<file path="src/rtl/mem_wb_stage.sv">
// Memory stage plus MEM/WB register: resolves branches, runs the data-memory req/ack
// handshake with a timeout abort, and raises mem_stall while an access is in flight.
module mem_wb_stage #(
   parameter int XLEN    = 64,
   parameter int RADDR_W = 5,
   parameter int TIMEOUT = 16
) (
   input  logic               clk,
   input  logic               reset,
   input  logic [RADDR_W-1:0] EX_MEM_Rd,
   input  logic [XLEN-1:0]    EX_MEM_ALU,
   input  logic [XLEN-1:0]    EX_MEM_MUX_FB,
   input  logic [XLEN-1:0]    EX_MEM_Adder,
   input  logic               EX_MEM_Zero,
   input  logic               EX_MEM_Great,
   input  logic               EX_MEM_BranchEq,
   input  logic               EX_MEM_BranchGt,
   input  logic               EX_MEM_MemRead,
   input  logic               EX_MEM_MemWrite,
   input  logic               EX_MEM_RegWrite,
   input  logic               EX_MEM_MemtoReg,
   output logic               dmem_req,
   output logic               dmem_we,
   output logic [XLEN-1:0]    dmem_addr,
   output logic [XLEN-1:0]    dmem_wdata,
   input  logic [XLEN-1:0]    dmem_rdata,
   input  logic               dmem_ack,
   output logic               PCSrc,
   output logic [XLEN-1:0]    Branch_Target,
   output logic               mem_stall,
   output logic               mem_err,
   output logic [RADDR_W-1:0] MEM_WB_Rd,
   output logic [XLEN-1:0]    MEM_WB_ALU,
   output logic [XLEN-1:0]    MEM_WB_ReadData,
   output logic               MEM_WB_RegWrite,
   output logic               MEM_WB_MemtoReg
);

   localparam int CW = (TIMEOUT > 1) ? $clog2(TIMEOUT) : 1;

   typedef enum logic {
      IDLE   = 1'b0,
      ACCESS = 1'b1
   } state_t;

   state_t        r_state;
   logic [CW-1:0] r_count;

   logic w_memOp;
   logic w_timeout;
   logic w_wbRegWrite;

   assign w_memOp      = EX_MEM_MemRead | EX_MEM_MemWrite;
   assign w_timeout    = (r_count == CW'(TIMEOUT - 1));
   assign w_wbRegWrite = EX_MEM_RegWrite & (EX_MEM_Rd != '0);

   assign PCSrc         = (EX_MEM_BranchEq & EX_MEM_Zero) | (EX_MEM_BranchGt & EX_MEM_Great);
   assign Branch_Target = EX_MEM_Adder;

   // Stall drops on the ack/abort cycle so upstream advances in step with the MEM/WB update.
   always_comb begin
      mem_stall = 1'b0;
      if (r_state == IDLE) begin
         mem_stall = w_memOp;
      end else begin
         mem_stall = ~(dmem_ack | w_timeout);
      end
   end

   always_ff @(posedge clk or posedge reset) begin
      if (reset) begin
         r_state         <= IDLE;
         r_count         <= '0;
         dmem_req        <= 1'b0;
         dmem_we         <= 1'b0;
         dmem_addr       <= '0;
         dmem_wdata      <= '0;
         mem_err         <= 1'b0;
         MEM_WB_Rd       <= '0;
         MEM_WB_ALU      <= '0;
         MEM_WB_ReadData <= '0;
         MEM_WB_RegWrite <= 1'b0;
         MEM_WB_MemtoReg <= 1'b0;
      end else begin
         MEM_WB_Rd       <= '0;
         MEM_WB_ALU      <= '0;
         MEM_WB_ReadData <= '0;
         MEM_WB_RegWrite <= 1'b0;
         MEM_WB_MemtoReg <= 1'b0;
         if (r_state == IDLE) begin
            if (w_memOp) begin
               r_state    <= ACCESS;
               r_count    <= '0;
               dmem_req   <= 1'b1;
               dmem_we    <= EX_MEM_MemWrite;
               dmem_addr  <= EX_MEM_ALU;
               dmem_wdata <= EX_MEM_MUX_FB;
            end else begin
               MEM_WB_Rd       <= EX_MEM_Rd;
               MEM_WB_ALU      <= EX_MEM_ALU;
               MEM_WB_RegWrite <= w_wbRegWrite;
               MEM_WB_MemtoReg <= EX_MEM_MemtoReg;
            end
         end else begin
            r_count <= r_count + CW'(1);
            if (dmem_ack) begin
               r_state         <= IDLE;
               dmem_req        <= 1'b0;
               MEM_WB_Rd       <= EX_MEM_Rd;
               MEM_WB_ALU      <= EX_MEM_ALU;
               MEM_WB_ReadData <= dmem_we ? '0 : dmem_rdata;
               MEM_WB_RegWrite <= w_wbRegWrite;
               MEM_WB_MemtoReg <= EX_MEM_MemtoReg;
            end else if (w_timeout) begin
               r_state  <= IDLE;
               dmem_req <= 1'b0;
               mem_err  <= 1'b1;
            end
         end
      end
   end

endmodule

</file>
<file path="config.mk">
export PLATFORM = asap7
export DESIGN_NAME = mem_wb_stage
export DESIGN_NICKNAME = d
export VERILOG_FILES = /design/src/rtl/mem_wb_stage.sv
export SDC_FILE = /design/constraint.sdc
export NUM_CORES = 1
export LEC_CHECK = 0
export BUFFER_PORTS_ARGS = -buffer_cell BUFx2_ASAP7_75t_R
export CELL_PAD_IN_SITES_DETAIL_PLACEMENT = 1
export CELL_PAD_IN_SITES_GLOBAL_PLACEMENT = 1
export CORE_UTILIZATION = 40
export CORNER = BC
export CTS_CLUSTER_DIAMETER = 20
export CTS_CLUSTER_SIZE = 30
export DETAILED_ROUTE_END_ITERATION = 10
export PLACE_DENSITY_LB_ADDON = 0.1
export SLEW_MARGIN = 20
export SYNTH_ARGS = -nofsm -noshare
export SYNTH_HDL_FRONTEND = slang
export SYNTH_SLANG_ARGS = --single-unit
</file>
<file path="constraint.sdc">
# times in ps, capacitances in fF
create_clock -name clk -period 1220 [get_ports clk]
set_clock_uncertainty 10 [all_clocks]
set_input_delay 305 -clock clk [delete_from_list [all_inputs] [get_ports clk]]
set_output_delay 305 -clock clk [all_outputs]
set_load 0.5 [all_outputs]
</file>
==> results.md, run 1 <==
- The TritonCTS clock tree is done.
- The share of total power dissipated in combinational logic is 0.362.
- Total power for the finished layout comes to 0.9131 mW.
- In this run the power spent charging and discharging nets is 0.2991 mW.
- The floorplan step set the die height to 22.23 µm.
- The worst hold path belongs to the class reg -> reg.
- The max-slew violation total from the final report is 0.
- After detailed routing, the wire length on M2 is 1306 µm.
- The detailed-route DRC error count is 0.
- The number of distinct standard cells referenced by the synthesized netlist is 23.
- The floorplan step defined a die boundary enclosing 494.0 µm².
- From synthesis to final layout, the design area changed by 28.22%.
- The length of routed M3 wiring is 1703 µm.
- For this run, the register share of the synthesized area comes to 0.6278.
- The top cell types in the final layout, fill and taps aside, are BUFx2_ASAP7_75t_R, DFFASRHQNx1_ASAP7_75t_R, TIEHIx1_ASAP7_75t_R.
- Routability-driven placement finished with a final weighted congestion of 0.5674.
- The later pin in the worst-skew pair is clocked with a latency of 68 ps.
- The number of DRC markers in iteration 0 is 299.
- The average wire length per cell after detail routing is 2.212 µm.
- The number of endpoints with negative hold slack in the final report is 0.
- The first global-routing pass estimated 6060 µm of wire.
- The number of buffers added to fix hold violations after cts is 0.
- The die is 22.23 µm wide.
- The placement row count is 74.
- Headroom to the max-slew limit came out at 0.2381.
- For this run, the leading register cell type out of synthesis is DFFASRHQNx1_ASAP7_75t_R.
- Data on the critical path is required at its endpoint by 905 ps.
- The total detailed-routing wirelength is 4152 µm.
- The number of optimization iterations in the first detailed-route pass is 4.
- The count of nets left with antenna violations once routing finished came out at 0.
- For this run, the number of Yosys warnings is 1.
- The number of buffers added for setup after CTS is 0.
- The core box area is 403.5 µm².
- The count of input and output buffers is 475.
- The count of boundary I/O pins is 604.
- The flop and latch count out of synthesis is 271.
- The initial utilization of the core area, before any placement, comes to 0.4056.
- In this run, CTS created clock tree buffers numbering 13.
- The placed wire-length estimate after detailed placement is 3130 µm.
- Dividing the final minimum period by the clock period gives 0.5623.
- The worst setup path is captured at an output port.
- In this run the worst path has a maximum fanout of 4.
- Cell internal power was estimated by the tool at 0.6139 mW.
- The maximum clock frequency is 1458 MHz.
- The average cell area after synthesis is 0.1521 µm².
- The M4 wire length is 626 µm.
- The clock edge transition at the registers on the reported setup and hold paths is 24 ps.
- The number of antenna repair diodes is 0.
- At the pin with the least slew margin, the transition time is 243.8 ps.
- The total via count in the routed design is 11.17k.
- The register share of total power is 0.473.
- After the last flow step, the layout net total stands at 2001.
- The flow ran to the end, and the final reports show no timing, DRC or antenna violations.
- CTS built an H-tree with a depth of 1.
- Setup repair after global routing left no endpoint under its margin.
- Of the total power, the clock network draws 0.165.
- The total setup violations reported at the end of the flow is 0.
- IR analysis of the VDD net gives a maximum drop of 1.224 mV.
- The final critical-path required period is 686.0 ps.
- The via count of the first global-routing pass is 10.84k.
- In the final layout, the share of cells above drive strength 1 is 0.4436.
- The switching fraction of total power is 0.3275.
- For this run, asynchronously set or reset flops after synthesis account for 1.000.
- The largest net degree at the start of global routing is 135.
- The clock sink count is 271.
- Dividing the detail-routed via count by the number of cells gives 5.952.
- After technology mapping, the gate count stands at 1076.
- Data arrives at the worst endpoint at 371 ps.
- The number of max-cap violations is 0.
- The kind of start point of the critical path is a primary input.
- Across every metal layer, demand over resource in global routing totals 0.09750.
- The number of cells upsized or downsized after cts is 0.
- The sum of negative setup slack is 0 ps.
- The aggregate global routing overflow is 0.
- Summed over all cells, the static leakage comes to 93.92 nW.
- Dividing total power by cell area gives a power density of 4352 nW/µm².
- In this run the clock root is driven by a BUFx4_ASAP7_75t_R.
- The netlist area before placement is 163.6 µm².
- The worst setup path is of the in -> out kind.
- The library cell used most frequently in the layout, excluding fill and tap cells, is BUFx2_ASAP7_75t_R.
- In this run the deepest clock path goes through 3 buffers.
==> synthesized netlist by cell type, types with 2 or more instances <==
master,count,area share
DFFASRHQNx1_ASAP7_75t_R,271,0.63
INVx1_ASAP7_75t_R,271,0.072
OA21x2_ASAP7_75t_R,199,0.12
NAND2x1_ASAP7_75t_R,132,0.071
BUFx2_ASAP7_75t_R,96,0.043
AND2x2_ASAP7_75t_R,65,0.035
BUFx3_ASAP7_75t_R,12,0.0064
BUFx6f_ASAP7_75t_R,6,0.0053
OAI21x1_ASAP7_75t_R,4,0.0029
OR4x1_ASAP7_75t_R,4,0.0025
AND3x1_ASAP7_75t_R,3,0.0016
OR3x1_ASAP7_75t_R,2,0.0011
==> sequential cells by signal (all words and copies together) (netlist names), 4 cells and up <==
register         cells
MEM_WB_Rd            5
MEM_WB_ALU          64
r_count              4
dmem_wdata          64
MEM_WB_ReadData     64
dmem_addr           64
==> final cells by class <==
| class | instances | area (µm²) |
|---|---|---|
| inverter | 272 | 11.96 |
| tie | 271 | 11.85 |
| multi-input combinational | 417 | 40.04 |
| fill | 2915 | 193.7 |
| clock inverter | 1 | 0.5540 |
| sequential | 271 | 102.7 |
| timing repair buffer | 483 | 36.26 |
| tap | 148 | 4.316 |
| clock buffer | 14 | 2.129 |
==> per-layer routing <==
layer / vias up / GRT usage / share of wire
M7: - / 0.0006930 / 0.00072
M1: 4099 / - / -
M2: 5891 / 0.1920 / 0.31
M4: 418 / 0.06192 / 0.15
M5: 30 / 0.06021 / 0.12
M6: 6 / 0.005389 / 0.0055
M3: 727 / 0.1720 / 0.41
==> worst max-delay path: stages <==
cell and delay [ps]:
BUFx2_ASAP7_75t_R 14, INVx1_ASAP7_75t_R 12, NAND3x1_ASAP7_75t_R 14, NAND2x1_ASAP7_75t_R 10, BUFx2_ASAP7_75t_R 16
==> path summary, 6_finish.rpt <==
| kind | start | to | slack (ps) | cells past startpoint |
|---|---|---|---|---|
| worst max-delay path | dmem_ack | mem_stall | 534 | 5 |
| worst min-delay path | mem_err | mem_err | 29 | 1 |
| worst max register to register | r_state | dmem_wdata[39] | 875 | 6 |
| worst min register to register | mem_err | mem_err | 29 | 1 |
| max in group asynchronous | reset | MEM_WB_ALU[19] | 790 | 5 |
| min in group asynchronous | reset | MEM_WB_ReadData[33] | 225 | 2 |
==> kinds of logic after synthesis <==
group,Yosys count,synth area share
other cells,1,0.0002673
compound gates,207,0.1297
flops,271,0.6278
simple gates,209,0.1132
buf+inv,387,0.1281
xor+xnor,1,0.0009800
==> power groups by stage <==
stage | Clock, mW | Sequential [mW] | Combinational (mW)
finish | 0.151 | 0.432 | 0.330
global placement | 0 | 0.441 | 0.330
detailed placement | 0 | 0.441 | 0.332
CTS | 0.154 | 0.433 | 0.333
floorplan | 0 | 0.441 | 0.216
global route | 0.163 | 0.437 | 0.351
==> per-stage QoR <==
| stage | setup WS (ps) | hold slack, ps | instance area (µm²) | instances | util |
|---|---|---|---|---|---|
| floorplan | 388.5 | 25.89 | 175.5 | 1346 | - |
| global placement | 535.5 | 27.45 | 206.2 | 1859 | 0.5110 |
| detailed placement | 533.6 | 28.09 | 206.2 | 1859 | 0.5110 |
| CTS | 533.5 | 28.60 | 208.9 | 1874 | 0.5176 |
| global route | 531.2 | 29.53 | 209.8 | 1877 | 0.5200 |
| finish | 534.0 | 28.65 | 209.8 | 1877 | 0.5200 |
Power figures use the tool's default switching activity.
==> inputs of run 2 (changes only) <==
CORE_UTILIZATION = 37   (was 40)
clock period = 710 ps   (was 1220 ps; I/O delays follow)
==> run 2 against run 1 <==
  * Worst hold slack improved by 0.17 ps
  * Global-route usage fell by 0.45 points
  * Non-clock buffer count stayed put
  * Largest power group unchanged
==> results.md, run 2 (synthesis results as in run 1) <==
- The global routing usage summed across all routing layers is 0.09298.
- The net switching power figure is 0.5182 mW.
- The tree built by TritonCTS fans out to 271 sinks.
- The placed wire-length estimate after detailed placement is 3171 µm.
- The kind of cell with the highest combined delay along the critical path is buffers and inverters.
- After detailed routing, the average wire length per cell comes to 2.242 µm.
- The power per unit of standard cell area is 7507 nW/µm².
- The first detailed-routing pass took 4 iterations.
- The maximum fanout along the worst path is 14.
- The final critical-path required period is 465.2 ps.
- Across the VDD grid, the largest voltage drop is 2.448 mV.
- The detailed-route DRC error count is 0.
- The number of antenna repair diodes is 0.
- Together, buffers and inverters on the worst path number 2.
- The die extent in x is 23.03 µm.
- The number of DRC markers in iteration 0 is 326.
- Of the available clock period, the critical path in the final layout requires 0.6552.
- Buffers placed on the I/O ports in this run total 475.
- The number of endpoints with negative hold slack in the final report came to 0.
- The worst pin sits at a relative slew slack of 0.3152.
- For this design the top-level I/O count stands at 604.
- The share of total power dissipated in the clock network is 0.167.
- TritonCTS built the clock tree.
- The switching fraction of total power is 0.3290.
- The max-slew violation total from the final report is 0.
- The clock reaches the later pin of the worst-skew pair after 75 ps.
- The library cell contributing the largest single delay on the critical path is OAI21x1_ASAP7_75t_R.
- Clock tree synthesis selected as its root buffer the cell BUFx4_ASAP7_75t_R.
- The placement row count is 77.
- Summed over all cells, the static leakage comes to 93.72 nW.
- The share of total power dissipated in combinational logic is 0.360.
- The internal power of the cells totals 1.057 mW.
- The buffer depth of the longest clock path is 3.
- The core box area is 435.6 µm².
- The number of buffers added to fix hold violations after cts is 0.
- After clock tree synthesis, the repair step resized 0 gates.
- The actual slew at the worst max-slew pin is 219.1 ps.
- The final layout contains 2001 nets.
- For the worst setup path, the data arrival time is 278 ps.
- STA classifies the critical path endpoint as an output port.
- Entering global routing, the biggest net connects 134 pins.
- The number of max-cap violations is 0.
- The die covers 530.4 µm².
- The total via count in the routed design is 11.29k.
- For this run, the slowest stage of the critical path takes 35 ps.
- The sum of negative setup slack is 0 ps.
- The total detailed-routing wirelength is 4224 µm.
- The critical path is of the in -> out type.
- The startpoint of the worst setup timing path is EX_MEM_MemWrite.
- The number of setup buffers added after CTS is 0.
- Data on the critical path is required at its endpoint by 523 ps.
- The total setup violations reported at the end of the flow is 0.
- The number of buffers created by CTS is 13.
- The worst min-delay path class is reg -> reg.
- The total design power is 1.575 mW.
- The worst path meets setup with 244.8 ps of slack.
- The first global-routing pass estimated 6276 µm of wire.
- The routed design uses 543 µm of M4 wire.
- The final antenna-violating net count is 0.
- From synthesis to final layout, the design area changed by 28.20%.
- Of the total power, registers draw 0.473.
- In this run the vertical extent of the chip is 23.03 µm.
- Setup repair after global routing left no endpoint under its margin.
- The origin of the critical flop-to-flop path is r_state.
- The cell occurring most often along the worst timing path is BUFx2_ASAP7_75t_R.
- The share of post-route cells with drive strength above 1 is 0.4439.
- The initial utilization of the core area, before any placement, comes to 0.3757.
- Leaving out fill and tap cells, the most frequent cell in the layout is BUFx2_ASAP7_75t_R.
- After global routing the overflow that remains totals 0.
- Routability-driven placement finished with a final weighted congestion of 0.5459.
- The top cell types in the final layout, fill and taps aside, are BUFx2_ASAP7_75t_R, DFFASRHQNx1_ASAP7_75t_R, TIEHIx1_ASAP7_75t_R.
- The origin of the worst min-delay path is mem_err.
- Walking the worst path, the cells encountered are BUFx2, OAI21x1, NAND2x1, BUFx2.
- The routed length on M2 is 1511 µm.
- Prior to clock tree synthesis, the placed netlist has a worst setup slack of 245.4 ps.
- The length of routed M3 wiring is 1705 µm.
- The H-tree depth is 1.
- The run finished with clean final reports.
- Clock-pin slew was measured on the worst setup and hold paths at 29 ps.
- The kind of start point of the critical path is a primary input.
- The via count of the first global-routing pass came to 11.00k.
- The via density per instance is 5.995.
- Static timing analysis puts the maximum clock frequency at 2150 MHz.
==> run 2: cell types whose count changed in the layout (fill, tap and decap cells not counted), sizes merged <==
cell and delta:
INV +1
==> run 2: path summary, 6_finish.rpt <==
kind	slack [ps]	end	cells after the start
worst max-delay path	245	mem_stall	4
worst min-delay path	29	mem_err	1
worst max register to register	344	dmem_wdata[13]	5
worst min register to register	29	mem_err	1
max in group asynchronous	408	dmem_wdata[63]	3
min in group asynchronous	137	MEM_WB_ReadData[34]	2
==> run 2: routing by layer <==
metal  GRT usage  part of all wire
M5       0.05227              0.10
M2        0.1978              0.36
M6      0.005239            0.0054
M3        0.1611              0.40
M7             0                 0
M4       0.05272              0.13
==> run 2: power groups by stage <==
stage / registers, mW / logic [mW] / clock network [mW]
detailed placement: 0.759 / 0.574 / 0
CTS: 0.745 / 0.575 / 0.270
finish: 0.744 / 0.567 / 0.263
global placement: 0.759 / 0.568 / 0
global route: 0.753 / 0.603 / 0.283
floorplan: 0.757 / 0.370 / 0
==> run 2: cell type report <==
class,instances,area [µm²]
Fill cell,3017,225.8
Tie cell,271,11.85
Multi-Input combinational cell,417,40.04
Inverter,272,11.96
Sequential cell,271,102.7
Tap cell,154,4.491
Clock buffer,14,2.129
Timing Repair Buffer,483,35.97
Clock inverter,2,0.6269
==> run 2: stage by stage <==
stage                 util  hold slack, ps  std cells  instance area, µm²
global route        0.4816           29.29       1884               209.8
floorplan                -           25.89       1346               175.5
CTS                 0.4802           28.27       1882               209.2
finish              0.4816           28.82       1884               209.8
global placement    0.4738           27.46       1866               206.4
detailed placement  0.4738           27.81       1866               206.4
